`src/rtl/muldiv_seq_unit_pkg.sv`:
```
// Shared ALU-control codes and multiply/divide sequencer encodings.
package muldiv_seq_unit_pkg;

  localparam logic [4:0] ALUCtrl_ADD   = 5'd2;
  localparam logic [4:0] ALUCtrl_MULT  = 5'd24;
  localparam logic [4:0] ALUCtrl_MULTU = 5'd25;
  localparam logic [4:0] ALUCtrl_DIV   = 5'd26;
  localparam logic [4:0] ALUCtrl_DIVU  = 5'd27;

  typedef enum logic [1:0] {
    MD_IDLE = 2'd0,
    MD_CALC = 2'd1,
    MD_FIX  = 2'd2,
    MD_DONE = 2'd3
  } md_state_e;

endpackage

```
`src/rtl/muldiv_signfix.sv`:
```
// Conditional two's-complement negate; used for operand magnitude and result sign.
module muldiv_signfix #(
  parameter int N = 32
) (
  input  logic         neg,
  input  logic [N-1:0] din,
  output logic [N-1:0] dout
);

  assign dout = neg ? (~din + N'(1)) : din;

endmodule

```
`src/rtl/muldiv_seq_unit.sv`:
```
// Iterative shift-add multiply / restoring divide engine owning HI and LO.
//
// state   | meaning
// MD_IDLE | waiting for start with a mul/div code
// MD_CALC | one multiply or divide iteration per cycle, WIDTH cycles
// MD_FIX  | sign correction; the edge leaving it writes HI/LO
// MD_DONE | done pulse; a new start here runs back-to-back
module muldiv_seq_unit
  import muldiv_seq_unit_pkg::*;
#(
  parameter int WIDTH  = 32,
  parameter int CTRL_W = 5
) (
  input  logic              clk,
  input  logic              rst_n,
  input  logic              start,
  input  logic [CTRL_W-1:0] alu_ctrl,
  input  logic [WIDTH-1:0]  src_a,
  input  logic [WIDTH-1:0]  src_b,
  input  logic              abort,
  input  logic              hi_we,
  input  logic              lo_we,
  input  logic [WIDTH-1:0]  wdata,
  output logic              busy,
  output logic              done,
  output logic              div_by_zero,
  output logic [WIDTH-1:0]  hi,
  output logic [WIDTH-1:0]  lo
);

  localparam int CNT_W = $clog2(WIDTH) + 1;

  md_state_e          state, state_nxt;
  logic [CNT_W-1:0]   cnt;
  logic [2*WIDTH-1:0] acc, acc_nxt;
  logic [WIDTH-1:0]   opnd_a, opnd_b;
  logic               op_div, neg_q, neg_r, dz;
  logic               done_q, dbz_q;

  logic               code_ok, code_div, code_signed;
  logic               accept, last_iter, finish;
  logic [WIDTH-1:0]   abs_a, abs_b, fix_q, fix_r;
  logic [2*WIDTH-1:0] fix_p;
  logic [WIDTH-1:0]   res_hi, res_lo;
  logic [WIDTH:0]     sum, trial;
  logic [WIDTH-1:0]   diff;
  logic               trial_ge;

  always_comb begin
    code_ok     = 1'b0;
    code_div    = 1'b0;
    code_signed = 1'b0;
    case (alu_ctrl)
      CTRL_W'(ALUCtrl_MULT):  begin code_ok = 1'b1; code_signed = 1'b1; end
      CTRL_W'(ALUCtrl_MULTU): begin code_ok = 1'b1; end
      CTRL_W'(ALUCtrl_DIV):   begin code_ok = 1'b1; code_div = 1'b1; code_signed = 1'b1; end
      CTRL_W'(ALUCtrl_DIVU):  begin code_ok = 1'b1; code_div = 1'b1; end
      default: ;
    endcase
  end

  assign accept    = start && code_ok && !abort && ((state == MD_IDLE) || (state == MD_DONE));
  assign last_iter = (cnt == CNT_W'(WIDTH - 1));
  assign finish    = (state == MD_FIX) && !abort;

  muldiv_signfix #(.N(WIDTH)) u_abs_a (
    .neg(code_signed & src_a[WIDTH-1]), .din(src_a), .dout(abs_a));
  muldiv_signfix #(.N(WIDTH)) u_abs_b (
    .neg(code_signed & src_b[WIDTH-1]), .din(src_b), .dout(abs_b));
  muldiv_signfix #(.N(2*WIDTH)) u_fix_p (
    .neg(neg_q), .din(acc), .dout(fix_p));
  muldiv_signfix #(.N(WIDTH)) u_fix_q (
    .neg(neg_q), .din(acc[WIDTH-1:0]), .dout(fix_q));
  muldiv_signfix #(.N(WIDTH)) u_fix_r (
    .neg(neg_r), .din(acc[2*WIDTH-1:WIDTH]), .dout(fix_r));

  always_ff @(posedge clk or negedge rst_n) begin
    if (!rst_n) state <= MD_IDLE;
    else        state <= state_nxt;
  end

  always_comb begin
    state_nxt = state;
    case (state)
      MD_IDLE: if (accept) state_nxt = MD_CALC;
      MD_CALC: begin
        if (abort)          state_nxt = MD_IDLE;
        else if (last_iter) state_nxt = MD_FIX;
      end
      MD_FIX:  state_nxt = abort ? MD_IDLE : MD_DONE;
      MD_DONE: state_nxt = accept ? MD_CALC : MD_IDLE;
      default: state_nxt = MD_IDLE;
    endcase
  end

  always_comb begin
    busy        = (state == MD_CALC) || (state == MD_FIX);
    done        = done_q;
    div_by_zero = dbz_q;
  end

  // Multiply: HI half accumulates, LO half holds the multiplier shifting out.
  // Divide: HI half is the partial remainder, LO half shifts dividend out / quotient in.
  always_comb begin
    acc_nxt  = acc;
    sum      = {1'b0, acc[2*WIDTH-1:WIDTH]} + (acc[0] ? {1'b0, opnd_a} : {(WIDTH+1){1'b0}});
    trial    = acc[2*WIDTH-1:WIDTH-1];
    trial_ge = (trial >= {1'b0, opnd_b});
    diff     = trial[WIDTH-1:0] - opnd_b;
    if (op_div) begin
      if (trial_ge) acc_nxt = {diff, acc[WIDTH-2:0], 1'b1};
      else          acc_nxt = {trial[WIDTH-1:0], acc[WIDTH-2:0], 1'b0};
    end else begin
      acc_nxt = {sum, acc[WIDTH-1:1]};
    end
  end

  always_comb begin
    res_hi = fix_p[2*WIDTH-1:WIDTH];
    res_lo = fix_p[WIDTH-1:0];
    if (op_div) begin
      if (dz) begin
        res_hi = opnd_a;
        res_lo = '1;
      end else begin
        res_hi = fix_r;
        res_lo = fix_q;
      end
    end
  end

  // For divides opnd_a keeps the raw dividend, which is the divide-by-zero HI value.
  always_ff @(posedge clk or negedge rst_n) begin
    if (!rst_n) begin
      acc    <= '0;
      cnt    <= '0;
      opnd_a <= '0;
      opnd_b <= '0;
      op_div <= 1'b0;
      neg_q  <= 1'b0;
      neg_r  <= 1'b0;
      dz     <= 1'b0;
    end else if (accept) begin
      acc    <= {{WIDTH{1'b0}}, (code_div ? abs_a : abs_b)};
      cnt    <= '0;
      opnd_a <= code_div ? src_a : abs_a;
      opnd_b <= abs_b;
      op_div <= code_div;
      neg_q  <= code_signed & (src_a[WIDTH-1] ^ src_b[WIDTH-1]);
      neg_r  <= code_signed & code_div & src_a[WIDTH-1];
      dz     <= code_div & (src_b == '0);
    end else if (state == MD_CALC) begin
      acc <= acc_nxt;
      cnt <= cnt + CNT_W'(1);
    end
  end

  always_ff @(posedge clk or negedge rst_n) begin
    if (!rst_n) begin
      hi <= '0;
      lo <= '0;
    end else if (finish) begin
      hi <= res_hi;
      lo <= res_lo;
    end else if (!busy) begin
      if (hi_we) hi <= wdata;
      if (lo_we) lo <= wdata;
    end
  end

  always_ff @(posedge clk or negedge rst_n) begin
    if (!rst_n) begin
      done_q <= 1'b0;
      dbz_q  <= 1'b0;
    end else begin
      done_q <= finish;
      dbz_q  <= finish & dz;
    end
  end

endmodule

```
`config.mk`:
```
export PLATFORM = ihp-sg13g2
export DESIGN_NAME = muldiv_seq_unit
export DESIGN_NICKNAME = d
export VERILOG_FILES = /design/src/rtl/muldiv_seq_unit_pkg.sv /design/src/rtl/muldiv_signfix.sv /design/src/rtl/muldiv_seq_unit.sv
export SDC_FILE = /design/constraint.sdc
export NUM_CORES = 1
export LEC_CHECK = 0
export ABC_AREA = 1
export BUFFER_PORTS_ARGS = -buffer_cell sg13g2_buf_2
export CORE_MARGIN = 17
export CORE_UTILIZATION = 29
export CTS_CLUSTER_DIAMETER = 100
export DETAILED_ROUTE_END_ITERATION = 12
export PLACE_DENSITY = 0.43
export SLEW_MARGIN = 25
export SYNTH_ARGS = -nofsm -noshare
export SYNTH_HDL_FRONTEND = slang
export SYNTH_SLANG_ARGS = --single-unit
```
`constraint.sdc`:
```
create_clock -name clk -period 4.1 [get_ports clk]
set_input_delay 0.41 -clock clk [delete_from_list [all_inputs] [get_ports clk]]
set_output_delay 0.41 -clock clk [all_outputs]
set_load 0.01 [all_outputs]
```
==> flow_metrics.env <==
export IMPL_status="finished, final reports clean"
export IMPL_slowest_stage="dfrbpq_2"
export IMPL_cap_violations=0
export IMPL_critPathMaxFanout=8
export IMPL_postSynthCellCount=2537
export IMPL_dr_total_vias=18200
export IMPL_finalCritPeriodShare_pct=93.2
export IMPL_yosysMostFrequentCell="nand2_1"
export IMPL_drv_slew=0
export IMPL_diodes=0
export IMPL_arrival_ns=3.97
export IMPL_rows=85
export IMPL_cts_htree_levels=3
export IMPL_initialDrtViolationCount=1073
export IMPL_ctsRootBufferMaster="buf_16"
export IMPL_avgSynthCellArea_um2=12.2
export IMPL_holdCritPathClass="register to register"
export IMPL_cts_buffer_depth=3
export IMPL_clk_latency_ns=0.28
export IMPL_worstMarginPinSlew_ns=0.448
export IMPL_routed_wl_metal3_mm=45.9
export IMPL_syn_num_nets=2644
export IMPL_track_usage_pct=9.70
export IMPL_overflow=0
export IMPL_core_area_um2=105000
export IMPL_post_drt_wl_per_cell_um=35.2
export IMPL_synth_cell_area_um2=30900
export IMPL_synth_cell_types=38
export IMPL_die_height_um=360
export IMPL_routed_wl_mm=99.7
export IMPL_setup_viol=0
export IMPL_end_kind="register"
export IMPL_synthMuxAreaShare_pct=0.235
export IMPL_p_leak_nw=4520
export IMPL_die_w_um=360
export IMPL_worstRegToRegCells=49
export IMPL_drc=0
export IMPL_highest_layer="Metal5"
export IMPL_tritoncts="built"
export IMPL_taps=0
export IMPL_grt_max_degree=9
export IMPL_tns_ns=0
export IMPL_globalplace_congestion=0.556
export IMPL_viasPerCell=6.43
export IMPL_finalHoldViolations=0
export IMPL_portBuffers=173
export IMPL_fmax_ghz=0.262
export IMPL_grt_pass1_wl_mm=142
export IMPL_grt_pass1_vias=18000
export IMPL_ioPinCount=174
export IMPL_drt_first_pass_iters=4
export IMPL_area_delta_synth_final_pct=10.9
export IMPL_antenna_found_initial=0
export IMPL_metal2Wirelength_mm=50.6
export IMPL_dieArea_um2=130000
export IMPL_design_area_um2=34300
export IMPL_yosysTopAreaCell="dfrbpq_1"
export IMPL_synth_area_top_cells="dfrbpq_1 (33%), nand2_1 (9.7%), o21ai_1 (9.1%)"
export IMPL_n_fill_cell=7235
export IMPL_synthXorXnorAreaFrac_pct=4.70
export IMPL_crit_required_ns=4.25
export IMPL_rrSetupSlack_ns=0.28
export IMPL_ant_nets=0
export IMPL_r2r_start="acc[32]"
export IMPL_synth_comb_area_leader="simple AND/OR/NAND/NOR gates"
export IMPL_wl_metal4_mm=3.06
export IMPL_path_clk_slew_ns=0.03
export IMPL_synth_top_cell_area_share_pct=32.7
export IMPL_initial_utilization_pct=29.5
export IMPL_clock_sinks=206
export IMPL_fin_skew_ns=0.0101
export IMPL_synth_compound_area_share_pct=22.4
export IMPL_drive_gt1_share_pct=11.7
export IMPL_start_kind="register"
export IMPL_ys_seq_elements=206
export IMPL_slew_headroom_pct=82.1
export IMPL_path_common_cell="buf_1"
export IMPL_fin_hold_ws_ns=0.279
export IMPL_cellPowerDensity_nw_per_um2=339
export IMPL_utilization_pct=32.7
export IMPL_crit_type="register to register"
export IMPL_crit_start="acc[32]"
export IMPL_postCtsHoldBufs=0
export IMPL_place_area_um2=32000
export IMPL_hpwl_mm=82.3
export IMPL_yosys_area_share_simple_pct=27.6
export IMPL_yosysSeqAreaShare_pct=32.7
export IMPL_slowest_delay_ns=0.20
export IMPL_min_period_ns=3.82
export IMPL_synth_ff_type="dfrbpq_1"
export IMPL_vdd_drop_max_v=0.00680
export IMPL_nets=2934
export IMPL_critPathCapture="acc[45]"
export IMPL_drv_fanout=0
export IMPL_ys_top_cells_by_count="nand2_1 (411), o21ai_1 (311), a21oi_1 (264), inv_1 (254), dfrbpq_1 (206)"
export IMPL_synth_warnings=1
export IMPL_cts_buffers_inserted=38
export IMPL_rr_endpoint="acc[45]"
-- worst max-delay path, delay by kind of cell (launching register included) --
family / cells / cell delay, ns
compound gates: 2 / 0.15
buf+inv: 30 / 2.00
flops: 1 / 0.20
simple gates: 17 / 1.34
-- kinds of logic after synthesis --
group,after synthesis
xor+xnor,100
flops,206
mux,4
simple gates,1031
buf+inv,472
compound gates,724
-- per-layer routing --
layer / track usage, % / up-vias
Metal1: - / 9117
Metal2: 23.1 / 8621
Metal3: 16.3 / 477
Metal4: 0.0355 / 4
Metal5: 0.0416 / -
-- layout by cell type, fill, tap and decap left out --
cell type	count
a21o_1	26
a21oi_1	263
a21oi_2	13
a221oi_1	2
a22oi_1	109
and2_1	4
and3_1	1
buf_1	258
buf_16	42
buf_2	180
buf_4	3
buf_8	1
dfrbpq_1	204
dfrbpq_2	2
inv_1	256
inv_16	1
inv_2	17
inv_4	8
inv_8	4
mux2_1	4
nand2_1	410
nand2_2	18
nand2b_1	72
nand2b_2	3
nand3_1	149
nand3b_1	21
nand4_1	11
nor2_1	196
nor2_2	31
nor2b_1	49
nor2b_2	2
nor3_1	49
nor3_2	6
nor4_1	5
o21ai_1	311
or2_1	2
or3_1	2
xnor2_1	73
xor2_1	27
-- cell type report --
type / instances / area (um^2) / share of cell area (%)
Multi-Input combinational cell: 1859 / 17000 / 49.6
Inverter: 280 / 1660 / 4.84
Clock inverter: 6 / 50.8 / 0.148
Timing Repair Buffer: 442 / 3570 / 10.4
Sequential cell: 206 / 10100 / 29.5
Clock buffer: 42 / 1910 / 5.56
-- sequential cells by signal, indices dropped and copies added (netlist names) --
name         cells
cnt              6
opnd_b          32
div_by_zero      1
opnd_a          32
lo              32
dz               1
state            2
hi              32
neg_r            1
neg_q            1
op_div           1
acc             64
done             1
-- repair_timing --
action,in CTS,in global routing
gates resized for setup,0,9
setup endpoints to repair,0,43
setup buffers,0,39
-- through the flow --
step,setup WS [ns],std cells,power [mW]
after detailed placement,0.146,2748,9.27
after global placement,0.206,2748,9.28
after CTS,0.131,2796,11.6
after floorplan,0.944,2537,7.86
after global routing,-0.0623,2835,12.4
final,0.278,2835,11.6
-- power breakdown --
group | internal [mW] | switching [mW]
registers | 3.89 | 0.560
clock network | 1.50 | 0.764
logic | 1.75 | 3.17
total | 7.14 | 4.49
-- worst min-delay path by stage --
| stage | slack [ns] | endpoint | cells past startpoint | startpoint |
|---|---|---|---|---|
| final | 0.28 | cnt[4] | 2 | cnt[4] |
| after CTS | 0.24 | state[1] | 2 | abort |
| after global routing | 0.26 | state[1] | 2 | abort |
| after floorplan | 0.26 | cnt[4] | 2 | cnt[4] |
| after detailed placement | 0.28 | cnt[4] | 2 | cnt[4] |
| after global placement | 0.27 | cnt[4] | 2 | cnt[4] |
(Power assumes the default switching activity.)
